$ cat src/rtl/uart_rx_cmd_pkg.sv
// uart_rx_cmd_pkg: shared UART receive state encoding and payload width
package uart_rx_cmd_pkg;
  localparam int UART_DATA_BITS = 8;
  typedef enum logic [2:0] {ST_IDLE, ST_START, ST_DATA, ST_STOP, ST_WAIT_HIGH} state_e;
endpackage

$ cat src/rtl/uart_rx_cmd_if.sv
// uart_rx_cmd_if: received-byte valid/ready port (master: data/valid out, ready in; slave: mirror)
interface uart_rx_cmd_if;
  import uart_rx_cmd_pkg::*;
  logic [UART_DATA_BITS-1:0] data;
  logic                      valid;
  logic                      ready;
  modport master (output data, valid, input ready);
  modport slave (input data, valid, output ready);
endinterface

$ cat src/rtl/uart_rx_cmd_sync2.sv
// uart_rx_cmd_sync2: 2-FF synchroniser (clk, rst_n async low, d_i async in, q_o synced out reset to RST_VAL)
module uart_rx_cmd_sync2 #(
  parameter logic RST_VAL = 1'b1
) (
  input  logic clk,
  input  logic rst_n,
  input  logic d_i,
  output logic q_o
);
  logic meta_q, sync_q;
  always_ff @(posedge clk or negedge rst_n) begin
    if (!rst_n) begin
      meta_q <= RST_VAL;
      sync_q <= RST_VAL;
    end else begin
      meta_q <= d_i;
      sync_q <= meta_q;
    end
  end
  assign q_o = sync_q;
endmodule

$ cat src/rtl/uart_rx_cmd.sv
// uart_rx_cmd: 8N1 UART receiver (clk, rst_n, rx_i serial in; out_if byte valid/ready; busy_o, frame_err_o, overrun_err_o pulses)
module uart_rx_cmd
  import uart_rx_cmd_pkg::*;
#(
  parameter int CLKS_PER_BIT = 868
) (
  input  logic                 clk,
  input  logic                 rst_n,
  input  logic                 rx_i,
  uart_rx_cmd_if.master        out_if,
  output logic                 busy_o,
  output logic                 frame_err_o,
  output logic                 overrun_err_o
);
  localparam int CW = $clog2(CLKS_PER_BIT);
  localparam int IW = $clog2(UART_DATA_BITS);
  localparam logic [CW-1:0] BIT_END  = CW'(CLKS_PER_BIT - 1);
  localparam logic [CW-1:0] HALF_END = CW'(CLKS_PER_BIT / 2 - 1);
  localparam logic [IW-1:0] IDX_END  = IW'(UART_DATA_BITS - 1);
  state_e                    state_q, state_d;
  logic [CW-1:0]             cnt_q, cnt_d;
  logic [IW-1:0]             idx_q, idx_d;
  logic [UART_DATA_BITS-1:0] shreg_q, shreg_d, data_q, data_d;
  logic                      done_q, done_d, armed_q, armed_d, valid_q, valid_d;
  logic                      ferr_q, ferr_d, ovr_q, ovr_d;
  logic                      rx_s, take;
  uart_rx_cmd_sync2 #(.RST_VAL(1'b1)) u_sync (
    .clk  (clk),
    .rst_n(rst_n),
    .d_i  (rx_i),
    .q_o  (rx_s)
  );
  assign take = valid_q & out_if.ready;
  always_comb begin
    state_d = state_q;
    cnt_d   = cnt_q + 1'b1;
    idx_d   = idx_q;
    shreg_d = shreg_q;
    done_d  = 1'b0;
    ferr_d  = 1'b0;
    armed_d = armed_q | ((state_q == ST_IDLE) & rx_s);
    valid_d = valid_q & ~take;
    data_d  = data_q;
    ovr_d   = done_q & valid_q & ~take;
    if (done_q && (!valid_q || take)) begin
      data_d  = shreg_q;
      valid_d = 1'b1;
    end
    case (state_q)
      ST_IDLE: begin
        cnt_d = '0;
        if (!rx_s) state_d = armed_q ? ST_START : ST_WAIT_HIGH;
      end
      ST_START: if (cnt_q == HALF_END) begin
        cnt_d   = '0;
        idx_d   = '0;
        state_d = rx_s ? ST_IDLE : ST_DATA;
      end
      ST_DATA: if (cnt_q == BIT_END) begin
        cnt_d   = '0;
        shreg_d = {rx_s, shreg_q[UART_DATA_BITS-1:1]};
        idx_d   = idx_q + 1'b1;
        if (idx_q == IDX_END) state_d = ST_STOP;
      end
      ST_STOP: if (cnt_q == BIT_END) begin
        cnt_d   = '0;
        done_d  = rx_s;
        ferr_d  = ~rx_s;
        state_d = rx_s ? ST_IDLE : ST_WAIT_HIGH;
      end
      ST_WAIT_HIGH: begin
        cnt_d = '0;
        if (rx_s) state_d = ST_IDLE;
      end
      default: state_d = ST_IDLE;
    endcase
  end
  always_ff @(posedge clk or negedge rst_n) begin
    if (!rst_n) begin
      state_q <= ST_IDLE;
      cnt_q   <= '0;
      idx_q   <= '0;
      shreg_q <= '0;
      done_q  <= 1'b0;
      armed_q <= 1'b0;
      valid_q <= 1'b0;
      data_q  <= '0;
      ferr_q  <= 1'b0;
      ovr_q   <= 1'b0;
    end else begin
      state_q <= state_d;
      cnt_q   <= cnt_d;
      idx_q   <= idx_d;
      shreg_q <= shreg_d;
      done_q  <= done_d;
      armed_q <= armed_d;
      valid_q <= valid_d;
      data_q  <= data_d;
      ferr_q  <= ferr_d;
      ovr_q   <= ovr_d;
    end
  end
  assign out_if.data   = data_q;
  assign out_if.valid  = valid_q;
  assign busy_o        = state_q != ST_IDLE;
  assign frame_err_o   = ferr_q;
  assign overrun_err_o = ovr_q;
endmodule
$ cat src/flat_wrapper.sv
// flat-port wrapper written by rule: the top's interface ports become plain ports
module uart_rx_cmd_flat import uart_rx_cmd_pkg::*;
#(
  parameter int CLKS_PER_BIT = 868
)
  (clk, rst_n, rx_i, busy_o, frame_err_o, overrun_err_o, out_if_data, out_if_valid, out_if_ready);
  uart_rx_cmd_if out_if_i ();
  input  logic clk;
  input  logic rst_n;
  input  logic rx_i;
  output logic busy_o;
  output logic frame_err_o;
  output logic overrun_err_o;
  output wire logic [$bits(out_if_i.data)-1:0] out_if_data;
  output wire logic [$bits(out_if_i.valid)-1:0] out_if_valid;
  input wire logic [$bits(out_if_i.ready)-1:0] out_if_ready;
  assign out_if_data = out_if_i.data;
  assign out_if_valid = out_if_i.valid;
  assign out_if_i.ready = out_if_ready;
  uart_rx_cmd #(.CLKS_PER_BIT(CLKS_PER_BIT)) u_core (.clk(clk), .rst_n(rst_n), .rx_i(rx_i), .out_if(out_if_i), .busy_o(busy_o), .frame_err_o(frame_err_o), .overrun_err_o(overrun_err_o));
endmodule
$ cat config.mk
export PLATFORM = asap7
export DESIGN_NAME = uart_rx_cmd_flat
export DESIGN_NICKNAME = d
export VERILOG_FILES = /design/src/rtl/uart_rx_cmd_pkg.sv /design/src/rtl/uart_rx_cmd_if.sv /design/src/rtl/uart_rx_cmd_sync2.sv /design/src/rtl/uart_rx_cmd.sv /design/src/flat_wrapper.sv
export SDC_FILE = /design/constraint.sdc
export NUM_CORES = 1
export LEC_CHECK = 0
export BUFFER_PORTS_ARGS = -buffer_cell BUFx4_ASAP7_75t_R
export CORE_MARGIN = 1
export CORE_UTILIZATION = 66
export CORNER = TC
export CTS_BUF_LIST = BUFx8_ASAP7_75t_R
export DETAILED_ROUTE_END_ITERATION = 8
export PLACE_DENSITY_LB_ADDON = 0.15
export SLEW_MARGIN = 5
export SYNTH_ARGS = -nofsm -noshare
export SYNTH_HDL_FRONTEND = slang
export SYNTH_HIERARCHICAL = 1
export SYNTH_MINIMUM_KEEP_SIZE = 0
export SYNTH_SLANG_ARGS = --single-unit
$ cat constraint.sdc
# times in ps, capacitances in fF
create_clock -name clk -period 750 [get_ports clk]
set_input_delay 37.5 -clock clk [delete_from_list [all_inputs] [get_ports clk]]
set_output_delay 37.5 -clock clk [all_outputs]
set_load 1 [all_outputs]
# Yosys cells after proc, flatten, opt, wreduce, memory -nomap -nowiden
# Index checks and enable logic that the tools add are counted.
[op_classes]
add_sub_neg = 2
n_eq_ne = 13
mux = 21
bitwise = 8
reduce_logical = 11
[ops]
columns = ["operator", "count"]
rows = [
  ["3-bit 2-to-1 mux", 10],
  ["10-bit one-hot mux with 3 select lines", 1],
  ["10-bit 2-to-1 mux", 2],
  ["3-bit one-hot mux with 5 select lines", 1],
  ["10-bit by 1-bit adder with 10-bit output (second input constant)", 1],
  ["10-bit == test (second input constant)", 1],
  ["10-bit by 9-bit == test with 1-bit output (second input constant)", 1],
  ["2-bit by 1-bit inequality test with 1-bit output (second input constant)", 4],
  ["3-bit by 2-bit == test with 1-bit output (second input constant)", 2],
  ["3-bit == test (second input constant)", 2],
  ["3-bit one-hot mux with 2 select lines", 1],
  ["6-bit AND reduction", 1],
  ["1-bit AND", 5],
  ["1-bit 2-to-1 mux", 5],
  ["2-bit inequality test (second input constant)", 2],
  ["2-bit OR reduction", 2],
  ["3-bit by 1-bit adder with 3-bit output (second input constant)", 1],
  ["3-bit by 1-bit == test with 1-bit output (second input constant)", 1],
  ["3-bit logical NOT", 1],
  ["3-bit AND reduction", 1],
  ["3-bit nonzero test", 1],
  ["2-bit 2-to-1 mux", 1],
  ["1-bit inverter", 2],
  ["2-bit AND reduction", 1],
  ["other kinds (5)", 5],
]
[word_totals]
reg_bits = 39
in_bits = 4
output_inout_bits = 12

# Longest topological paths before layout
# Gate-level depths: netlist (run 1).
[logic_depth]
word_depth = 4
mapped_depth = 6

# By module
# Netlist (run 1), hierarchy kept.
[modules_own_cells]
columns = ["module", "n_inst", "cells_each", "area_per_inst_um2"]
rows = [
  ["uart_rx_cmd", 1, 172, 26.215],
  ["uart_rx_cmd_sync2", 1, 5, 0.948],
]

# Least setup slack after synthesis (run 1)
# OpenSTA, ideal clock, no wires.
[synth_path]
kind = "flip-flop to flip-flop"
startpoint = "reg u_core.cnt_q[0]"
endpoint = "reg u_core.cnt_q[9]"
setup_ps = 18.8
t_arrival_ps = 263.6
t_required_ps = 731.2
path_slack_ps = 467.6
path_stages_with_launch = 6
path_buffers = 0
synth_period_minus_slack_ps = 282.4
cell_sequence = "DFFASRHQNx1 -> OR5x1 -> OR3x1 -> OR3x1 -> XOR2x2 -> AND2x2"
[synth_between]
elab_chain_cells = 3
word_cells_on_any_way = 6
[synth_lines]
columns = ["item", "line", "text"]
rows = [
  ["start: declaration", "uart_rx_cmd.sv:21", "logic [CW-1:0] cnt_q, cnt_d;"],
  ["start signal: assignment", "uart_rx_cmd.sv:92", "cnt_q <= cnt_d;"],
  ["10-bit by 1-bit adder with 10-bit output (tied with other cells)", "uart_rx_cmd.sv:36", "cnt_d = cnt_q + 1'b1;"],
  ["10-bit 2-to-1 mux, on equally long branches", "uart_rx_cmd.sv:59, uart_rx_cmd.sv:65, uart_rx_cmd.sv:54", ""],
  ["10-bit one-hot mux with 3 select lines *", "uart_rx_cmd.sv:49", "case (state_q)"],
  ["via u_core.cnt_d[9]", "uart_rx_cmd.sv:21", ""],
]
# Mark *: on every way through the listed nets, which the timed path passes. The rest lies on a longest branch.
# A chain may end at the register's enable or synchronous reset.

# Worst setup path in the final report (run 1)
[layout_path]
startpoint = "reg u_core.cnt_q[2]"
endpoint = "reg u_core.idx_q[1]"
[layout_between]
elab_chain_cells = 3
word_cells_on_any_way = 5
[layout_lines]
columns = ["item", "line", "text"]
rows = [
  ["10-bit == test / 10-bit by 9-bit == test with 1-bit output (equally long branches)", "uart_rx_cmd.sv:59, uart_rx_cmd.sv:54", ""],
  ["2-bit by 1-bit inequality test with 1-bit output (no line)", "n/a", ""],
  ["3-bit AND reduction (no line) *", "n/a", ""],
  ["end signal: assignment", "uart_rx_cmd.sv:93", "idx_q <= idx_d;"],
  ["end: declaration", "uart_rx_cmd.sv:22", "logic [IW-1:0] idx_q, idx_d;"],
]
# Mark *: on every way between the ends. The rest lies on a longest branch, timed or not.

==> qor.yml, run 1 <==
status: "completed"
start_util_pct: 68.6
path_delay_family: "simple AND/OR/NAND/NOR gates"
h-tree-depth: 2
die_w_um: 8.42
ys_types: 27
total_power_mw: 0.149
fmax_ghz: 3.27
netlist_top_cells_area: "DFFASRHQNx1 (54%), NAND2x1 (6.1%), AND2x2 (4.5%)"
whs_ps: 4.97
p_comb_share_pct: 30.9
synth_warnings: 34
swShare_pct: 37.7
ir_drop_mv: 1.99
fp.coreArea_um2: 39.6
worstMarginPinSlew_ps: 95.4
slowest_delay_ps: 74
drcViolationCount: 0
numCtsBuffers: 5
holdCritPathClass: "primary input to async pin"
io_pins: 16
nets: 235
yosysTopAreaCell: "DFFASRHQNx1"
clk_path_buf_depth: 2
drv_slew: 0
cp_num_buf_inv: 0
synth_common_cells: "DFFASRHQNx1 (39), INVx1 (23), NAND2x1 (19), AND2x2 (14), AND3x1 (13)"
portBuffers: 15
power.leakage_nw: 23.4
yosysMostFrequentCell: "DFFASRHQNx1"
diodes: 0
clkPwrFrac_pct: 29.3
max_slew_margin_pct: 70.2
drv_cap: 0
place_hpwl_um: 290
grt_max_degree: 40
p_int_mw: 0.0928
synth_seq_cells: 39
path_cells: "NAND2x1 > OR5x1 > OR4x1 > AO32x1 > AO32x1"
fillers: 188
period_minus_slack_ps: 306
finClkSkew_ps: 2.10
avgRoutedWirePerCell_um: 1.48
postRouteWirelength_um: 412
path_class: "flop to flop"
p_per_area_nw_per_um2: 4610
cts_tree: "built"
crit_top_cell: "AO32x1"
postSynthCellCount: 177
hold_viol_final: 0
syn_area_per_cell_um2: 0.153
syn_area_um2: 27.2
gp_congestion: 0.496
area_delta_synth_final_pct: 18.9
synth_ff_type: "DFFASRHQNx1"
rsz0062_at_grt: "false"
cts_setup_buffers: 0
antenna_left: 0
dieArea_um2: 70.8
fin_crit_sh_pct: 40.8
ctsResizeCount: 0
setup_violations: 0
grtUsageTotal_pct: 8.04
clk-insertion-delay-late_ps: 47
required_ps: 793
power_switching_mw: 0.0563
drt_first_iter_violations: 42
cts.sinks: 39
cts_root_buf: "BUFx8"
vias: 1700
viasPerCell: 6.12
synth-seq-area-share_pct: 54.4
placementRows: 23
grt_pass1_wl_um: 689
grt_pass1_vias: 1540
drive_above_1_share_pct: 25.9
ys_async_sr_fraction_pct: 100
path_clk_slew_ps: 15
yosysTopAreaCellShare_pct: 54.4
firstDrtPassIters: 4
start_kind: "flop"
power.share.sequential_pct: 39.7
grt_overflow: 0
fp.dieH_um: 8.42
crit_slowest_cell: "OR4x1"
crit_arrival_ps: 349
endpoint_kind: "flop"
cts_hold_buffers: 1
setup_tns_ps: 0
crit_fanout: 13
postLayoutCoreUtil_pct: 81.7
placed cells by master (no fill, tap or decap), drive strengths merged:
cell type,synthesis,routed
OA31,1,1
OR5,3,3
OAI21,3,3
AND3,13,13
AOI22,1,1
AOI21,9,9
XOR2,2,2
NAND2,19,19
AND4,2,2
OR2,4,4
TIEHI,2,39
DFFASRHQN,39,39
AO31,1,1
AND2,14,14
OR3,6,6
OA21,12,12
NOR2,4,4
OR4,4,4
AO21,3,3
AOI211,1,1
AO32,2,2
AO211,1,1
BUF,6,21
INV,25,28
state kept, by name, summed over array words and instances (netlist names), 3 cells and up:
| register | cells |
|---|---|
| u_core/out_if.data | 8 |
| u_core/shreg_q | 8 |
| u_core/state_q | 3 |
| u_core/cnt_q | 10 |
| u_core/idx_q | 3 |
stage by stage:
| stage | instance area, µm² | cells | worst slack, ps |
|---|---|---|---|
| 3_5_place_dp | 31.2 | 269 | 451 |
| 3_3_place_gp | 31.2 | 269 | 456 |
| 4_1_cts | 32.3 | 278 | 449 |
| 6_report | 32.3 | 278 | 444 |
| 5_1_grt | 32.3 | 278 | 439 |
| 2_1_floorplan | 28.8 | 214 | 468 |
worst reg2reg max path, stage delays in order (launching register included):
cell	delay (ps)
DFFASRHQNx1	73
NAND2x1	17
OR5x1	58
OR4x1	74
AO32x1	49
AO32x1	31
path summary, 6_finish.rpt:
kind | from | endpoint | slack, ps | depth (start not counted)
max | u_core/cnt_q[2] | u_core/idx_q[1] | 444 | 5
max reg2reg | u_core/cnt_q[2] | u_core/idx_q[1] | 444 | 5
max in group asynchronous | rst_n | u_core/u_sync/meta_q | 694 | 1
min in group clk | out_if_ready | u_core/out_if.valid | 6 | 2
min reg2reg | u_core/u_sync/meta_q | u_core/u_sync/q_o | 53 | 1
min | rst_n | u_core/out_if.data[1] | 5 | 1
logic make-up after synthesis:
group,after synthesis,share of synthesized area (%)
xor gates and xnor gates,2,1.18
DFF,39,54.4
other,2,0.322
buffers and inverters,31,5.85
and+or+nand+nor,69,23.0
AOI/OAI and AO/OA,34,15.2
cell type report:
type | count | area, µm² | share of cell area (%)
Inverter | 25 | 1.15 | 3.56
Multi-Input combinational cell | 105 | 10.7 | 33.1
Tap cell | 46 | 1.34 | 4.15
Clock buffer | 5 | 0.875 | 2.71
Sequential cell | 39 | 14.8 | 45.8
Timing Repair Buffer | 16 | 1.60 | 4.96
Clock inverter | 3 | 0.146 | 0.451
Tie cell | 39 | 1.71 | 5.28
per-layer routing:
| metal | GRT usage (%) | wire length (µm) | vias to the layer above |
|---|---|---|---|
| M1 | - | - | 649 |
| M2 | 17.5 | 148 | 930 |
| M3 | 15.8 | 217 | 107 |
| M4 | 3.48 | 36 | 14 |
| M5 | 3.02 | 11 | 0 |
| M6 | 0 | 0 | 0 |
| M7 | 0 | 0 | - |
power groups by stage:
stage               Sequential (mW)  Combinational [mW]  Clock [mW]
floorplan                    0.0555              0.0444           0
global placement             0.0592              0.0442           0
detailed placement           0.0598              0.0452           0
CTS                          0.0589              0.0456      0.0443
global route                 0.0596              0.0477      0.0463
finish                       0.0592              0.0461      0.0437
(Power assumes the default switching activity.)
==> run 2, diff against run 1 <==
--- a/config.mk
+++ b/config.mk
@@ -5,9 +5,10 @@
 export SDC_FILE = /design/constraint.sdc
 export NUM_CORES = 1
 export LEC_CHECK = 0
+export ABC_AREA = 1
 export BUFFER_PORTS_ARGS = -buffer_cell BUFx4_ASAP7_75t_R
 export CORE_MARGIN = 1
-export CORE_UTILIZATION = 66
+export CORE_UTILIZATION = 62
 export CORNER = TC
 export CTS_BUF_LIST = BUFx8_ASAP7_75t_R
 export DETAILED_ROUTE_END_ITERATION = 8
==> constraint.sdc (replaced) <==
# times in ps, capacitances in fF
create_clock -name clk -period 316 [get_ports clk]
set_input_delay 15.8 -clock clk [delete_from_list [all_inputs] [get_ports clk]]
set_output_delay 15.8 -clock clk [all_outputs]
set_load 1 [all_outputs]
==> run 2 against run 1 <==
  * The flow now finishes with violations (negative hold slack)
  * Global-route usage is 1.1 points lower
  * Via count is 5.7% higher
  * Utilization is 4.2 points lower
  * Fmax is 8.7% higher
  * First-iteration DRC count is 50% lower
  * Critical path depth is 1 higher
  * Sequential share of layout area is 5.2 points lower
  * Clock skew is 0.17 ps higher
  * Die area is 15% higher
  * Clock-buffer cell count is 1 higher
  * Power grew to 2.6 times the previous value
  * Register-to-register slack worse by 410 ps
  * Critical endpoint is now u_core/cnt_q[9]
  * Largest power group is now combinational cells
==> qor.yml, run 2 <==
drive_above_1_share_pct: 20.2  # -5.6 points
place_hpwl_um: 312  # +7.6%
whs_ps: -0.618  # -5.59 ps
setup_violations: 0  # unchanged
yosysTopAreaCellShare_pct: 48.4  # -6.0 points
clk_path_buf_depth: 2  # unchanged
path_class: "flop to flop"
status: "complete, but fails checks"
grt_overflow: 0  # unchanged
reg2reg_slack_ps: 35  # -409 ps
drv_slew: 0  # unchanged
r2r_end: "u_core/cnt_q[9]"
synth_common_cells: "DFFASRHQNx1 (39), NOR2x1 (33), INVx1 (29), NAND2x1 (24), AO21x1 (22)"
worstMarginPinSlew_ps: 135  # +39.2 ps
synth_warnings: 34  # unchanged
dr_wl_m4_um: 26  # -28%
die_w_um: 9.02  # +7.2%
violations: "negative hold slack"
clk-insertion-delay-late_ps: 47  # about the same
placed_cell_area_um2: 35.0  # +12%
grt_pass1_wl_um: 709  # +2.9%
synth-seq-area-share_pct: 48.4  # -6.0 points
hold_viol_final: 2  # +2
setup_tns_ps: 0  # unchanged
syn_area_per_cell_um2: 0.145  # -5.2%
drt_first_iter_violations: 21  # -50%
grtUsageTotal_pct: 6.94  # -1.1 points
h-tree-depth: 2  # unchanged
fp.coreArea_um2: 47.0  # +19%
holdCritPathClass: "primary input to async pin"
diodes: 0  # unchanged
path_clk_slew_ps: 16  # about the same
syn_area_um2: 30.5  # +12%
postLayoutCellArea_um2: 36.4  # +13%
p_per_area_nw_per_um2: 10700  # +130%
cts_root_buf: "BUFx8"
start_util_pct: 65.0  # -3.7 points
fin_crit_sh_pct: 88.9  # +48 points
avgRoutedWirePerCell_um: 1.30  # -13%
power.leakage_nw: 25.9  # +11%
dieArea_um2: 81.3  # +15%
finClkSkew_ps: 2.27  # +0.173 ps
synth_seq_cells: 39  # unchanged
rr_startpoint: "u_core/cnt_q[0]"
numCtsBuffers: 5  # unchanged
endpoint_kind: "flop"
dr_wl_m3_um: 221  # +1.8%
grt_max_degree: 40  # unchanged
wl_m2_um: 161  # +8.8%
gp_congestion: 0.519  # +4.7%
firstDrtPassIters: 2  # -2
antenna_left: 0  # unchanged
final_cell_mix: "DFFASRHQNx1 (39), TIEHIx1 (39), NOR2x1 (33)"
fin_cells: 322  # +16%
postLayoutCoreUtil_pct: 77.5  # -4.2 points
nets: 275  # +17%
place_inst: 310  # +15%
ys_async_sr_fraction_pct: 100  # unchanged
ir_drop_mv: 3.89  # +95%
synth_ff_type: "DFFASRHQNx1"
postSynthCellCount: 210  # +19%
vias: 1797  # +5.7%
ys_types: 25  # -7.4%
max_slew_margin_pct: 57.9  # -12 points
largest_reg_flops: 10  # unchanged
required_ps: 357  # -436 ps
drcViolationCount: 0  # unchanged
worst_slack_ps: 34.9  # -409 ps
fmax_ghz: 3.56  # +8.7%
reg2regPathDepth: 6  # +1
postRouteWirelength_um: 417  # +1.2%
cts.sinks: 39  # unchanged
viasPerCell: 5.58  # -8.7%
netlist_top_cells_area: "DFFASRHQNx1 (48%), NOR2x1 (9.5%), NAND2x1 (6.9%)"
cts_tree: "built"
fillers: 240  # +28%
pre_cts_ws_ps: 34.8  # -416 ps
yosysMostFrequentCell: "DFFASRHQNx1"
cts_setup_buffers: 0  # unchanged
area_delta_synth_final_pct: 19.3
portBuffers: 15  # unchanged
yosysTopAreaCell: "DFFASRHQNx1"
placementRows: 25  # +8.7%
grt_pass1_vias: 1698  # +10%
start_kind: "flop"
regMostFlops: "u_core/cnt_q"
rsz0062_at_grt: "false"
period_minus_slack_ps: 281  # -24.6 ps
crit_fanout: 10  # -3
crit_arrival_ps: 322  # -26 ps
fp.dieH_um: 9.02  # +7.2%
drv_cap: 0  # unchanged
io_pins: 16  # unchanged
total_power_mw: 0.391  # +160%
==> run 2: cell types whose count changed after synthesis, sizes merged, moves of 7 or more <==
| cell | delta |
|---|---|
| AND2 | -11 |
| AND3 | -8 |
| AO21 | +19 |
| INV | +9 |
| NAND2 | +7 |
| NOR2 | +33 |
| OA21 | -11 |
| OAI21 | +14 |
==> run 2: critical path, cell delays in order, from the launching register on <==
cell and delay (ps):
DFFASRHQNx1 81, NOR2x2 30, NAND3x1 20, OAI21x1 35, NAND2x2 20, AOI21x1 60
NOR2x2 25
==> run 2: repair_timing <==
action / CTS / global route
gates resized for setup: 0 / 0
endpoints found under the hold margin: 41 / 0
hold buffers: 4 / 0
==> run 2: area by class of cell <==
class | count | area [µm²] | share of cell area, %
clock inverters | 2 | 0.131 | 0.360
tie cells | 39 | 1.71 | 4.68
inverters | 34 | 1.62 | 4.44
well taps | 50 | 1.46 | 4.00
clock buffers | 6 | 1.05 | 2.88
multi-input cells | 131 | 13.7 | 37.6
repair buffers | 21 | 2.00 | 5.48
flip-flops and latches | 39 | 14.8 | 40.6
==> run 2: cells by family (layout without fill, tap and decap cells) <==
logic type	count (synthesis)	in the layout	synth area share, %
buffers and inverters	38	63	6.49
AO/OA/AOI/OAI	45	45	15.1
AND/OR/NAND/NOR	78	78	25.5
other	2	39	0.286
XOR/XNOR	8	8	4.20
flip-flops	39	39	48.4
==> run 2: how the worst max path moves through the flow <==
stage | endpoint | cells after the start | from | slack, ps
2_1_floorplan | u_core/state_q[2] | 7 | u_core/state_q[2] | 63
3_3_place_gp | u_core/cnt_q[6] | 7 | u_core/cnt_q[4] | 38
3_5_place_dp | u_core/cnt_q[5] | 6 | u_core/cnt_q[0] | 35
4_1_cts | u_core/cnt_q[9] | 6 | u_core/cnt_q[0] | 36
5_1_grt | u_core/cnt_q[9] | 6 | u_core/cnt_q[0] | 25
6_report | u_core/cnt_q[9] | 6 | u_core/cnt_q[0] | 35
==> run 2: power by group <==
group          switching (mW)  internal [mW]
clock network          0.0478         0.0664
logic                  0.0999         0.0488
registers              0.0150          0.113
total                   0.163          0.229
==> run 2: per-layer routing <==
layer | track usage [%] | share of wire, %
M2 | 14.5 | 39
M3 | 14.9 | 53
M4 | 2.19 | 6.2
M5 | 2.07 | 1.7
M6 | 0 | 0
M7 | 0 | 0
==> run 3, diff against run 2 <==
--- a/config.mk
+++ b/config.mk
@@ -12,7 +12,7 @@
 export CORNER = TC
 export CTS_BUF_LIST = BUFx8_ASAP7_75t_R
 export DETAILED_ROUTE_END_ITERATION = 8
-export PLACE_DENSITY_LB_ADDON = 0.15
+export PLACE_DENSITY_LB_ADDON = 0.12
 export SLEW_MARGIN = 5
 export SYNTH_ARGS = -nofsm -noshare
 export SYNTH_HDL_FRONTEND = slang
==> run 3 against run 2 <==
  * The flow now finishes without violations
  * Power is 0.65% lower
  * Sequential cell count unchanged
  * Sequential share of layout area up 0.081 points
  * Design area is 0.20% lower
  * Clock skew down 0.36 ps
  * Largest cell class unchanged
  * Global-route usage increased by 0.53 points
  * Largest power group unchanged
  * Highest routed layer unchanged
  * Fmax fell by 0.80%
  * Combinational power about the same
  * Critical path type unchanged
  * Utilization fell by 0.16 points
==> qor.yml, run 3 (synthesized netlist as in run 2, its figures left out) <==
viasPerCell: 5.62  # +0.76%
hold_viol_final: 0  # -2
path_class: "flop to flop"
required_ps: 342  # -15 ps
start_kind: "flop"
clk-insertion-delay-late_ps: 47  # about the same
drive_above_1_share_pct: 19.9  # -0.29 points
nets: 275  # unchanged
swShare_pct: 41.5  # -0.090 points
grt_overflow: 0  # unchanged
drv_slew: 0  # unchanged
h-tree-depth: 2  # unchanged
max_slew_margin_pct: 58.1  # +0.13 points
diodes: 0  # unchanged
crit_arrival_ps: 310  # -13 ps
fmax_ghz: 3.53  # -0.80%
dr_wl_m4_um: 31  # +19%
firstDrtPassIters: 3  # +1
drv_cap: 0  # unchanged
crit_fanout: 10  # unchanged
postRouteWirelength_um: 424  # +1.7%
endpoint_kind: "flop"
antenna_left: 0  # unchanged
grtUsagem2_pct: 15.7  # +1.2 points
wl_m2_um: 157  # -2.5%
placementRows: 25  # unchanged
gp_congestion: 0.519  # about the same
dr_wl_m3_um: 223  # +0.90%
drt_first_iter_violations: 28  # +33%
top_usage_layer: "M3"
place_hpwl_um: 319  # +2.2%
grt_max_degree: 40  # unchanged
power.share.sequential_pct: 33.1  # +0.3 points
cts_tree: "built"
fin_crit_sh_pct: 89.7  # +0.71 points
io_pins: 16  # unchanged
clk_path_buf_depth: 2  # unchanged
portBuffers: 15  # unchanged
start_util_pct: 65.0  # unchanged
total_power_mw: 0.389  # -0.65%
p_int_mw: 0.228  # -0.49%
grtUsageTotal_pct: 7.47  # +0.53 points
fillers: 237  # -1.3%
grt_pass1_vias: 1791  # +5.5%
power_switching_mw: 0.161  # -0.86%
vias: 1805  # +0.45%
final_cell_mix: "DFFASRHQNx1 (39), TIEHIx1 (39), NOR2x1 (33)"
status: "completed"
drcViolationCount: 0  # unchanged
ctsResizeCount: 0  # unchanged
p_comb_share_pct: 38.6  # +0.6 points
grt_pass1_wl_um: 759  # +7.1%
worstMarginPinSlew_ps: 134  # -0.425 ps
clkPwrFrac_pct: 28.4  # -0.8 points
dieArea_um2: 81.3  # unchanged
power.leakage_nw: 25.9  # -0.30%
setup_violations: 0  # unchanged
path_clk_slew_ps: 15  # about the same
period_minus_slack_ps: 283  # +2.26 ps
avgRoutedWirePerCell_um: 1.32  # +2.0%
setup_tns_ps: 0  # unchanged
cts.sinks: 39  # unchanged
ir_drop_mv: 4.00  # +3.0%
area_delta_synth_final_pct: 19.0
numCtsBuffers: 5  # unchanged
regMostFlops: "u_core/cnt_q"
die_w_um: 9.02  # unchanged
use_m4_pct: 2.03  # -0.16 points
cts_root_buf: "BUFx8"
use_m3_pct: 15.9  # +0.96 points
holdCritPathClass: "primary input to async pin"
finClkSkew_ps: 1.91  # -0.361 ps
rsz0062_at_grt: "false"
p_per_area_nw_per_um2: 10700  # -0.45%
fp.dieH_um: 9.02  # unchanged
fp.coreArea_um2: 47.0  # unchanged
largest_reg_flops: 10  # unchanged
==> run 3: cell count changes in the layout (fill, tap and decap cells not counted) <==
cell   change
INVx3      -1
==> run 3: area by class of cell <==
type / instances / area, µm² / area share (%)
Clock buffer: 6 / 1.05 / 2.89
Tap cell: 50 / 1.46 / 4.01
Sequential cell: 39 / 14.8 / 40.7
Multi-Input combinational cell: 131 / 13.7 / 37.7
Clock inverter: 1 / 0.0583 / 0.160
Tie cell: 39 / 1.71 / 4.69
Inverter: 34 / 1.62 / 4.45
Timing Repair Buffer: 21 / 2.00 / 5.49
==> run 3: per-stage QoR <==
stage	utilization [%]	area [µm²]	hold WS [ps]	std cells	setup slack [ps]
after floorplan	-	32.2	-10.9	247	62.6
after global placement	74.4	35.0	28.3	310	38.0
after detailed placement	74.4	35.0	28.5	310	33.9
after CTS	77.3	36.4	0.568	321	34.2
after global routing	77.3	36.4	0.742	321	23.8
final	77.3	36.4	0.426	321	32.7
==> run 3: critical path: stages, from the launching register on <==
cell and delay [ps]:
DFFASRHQNx1 80, NOR2x2 34, NAND3x1 29, OAI21x1 30, NAND2x2 25, AOI21x1 42
NOR2x1 20
==> run 3: final timing paths <==
path                       cells after the start            startpoint  slack, ps                    to
min in group clk                               3                  rx_i         11  u_core/u_sync/meta_q
setup / recovery                               6       u_core/cnt_q[0]         33       u_core/cnt_q[4]
max in group asynchronous                      2                 rst_n        270     u_core/u_sync/q_o
setup reg to reg                               6       u_core/cnt_q[0]         33       u_core/cnt_q[4]
hold reg to reg                                1  u_core/u_sync/meta_q         52     u_core/u_sync/q_o
hold / removal                                 2                 rst_n        0.4     u_core/state_q[0]
==> run 3: what timing repair did <==
item                       in CTS  in global routing
hold endpoints to repair       41                  0
setup buffers                   0                  0
setup endpoints to repair       0                  0
hold buffers                    4                  0
==> run 3: metal layers <==
| metal | part of all wire (%) | up-vias |
|---|---|---|
| M7 | 0 | - |
| M6 | 0 | 0 |
| M5 | 2.6 | 0 |
| M4 | 7.3 | 13 |
| M3 | 53 | 84 |
| M2 | 37 | 981 |
| M1 | - | 727 |
==> run 3: power by group through the flow <==
| stage | Combinational [mW] | Sequential (mW) | Clock, mW |
|---|---|---|---|
| after floorplan | 0.134 | 0.130 | 0 |
| after global placement | 0.147 | 0.130 | 0 |
| after detailed placement | 0.148 | 0.131 | 0 |
| after CTS | 0.150 | 0.128 | 0.112 |
| after global routing | 0.157 | 0.129 | 0.116 |
| final | 0.150 | 0.129 | 0.110 |
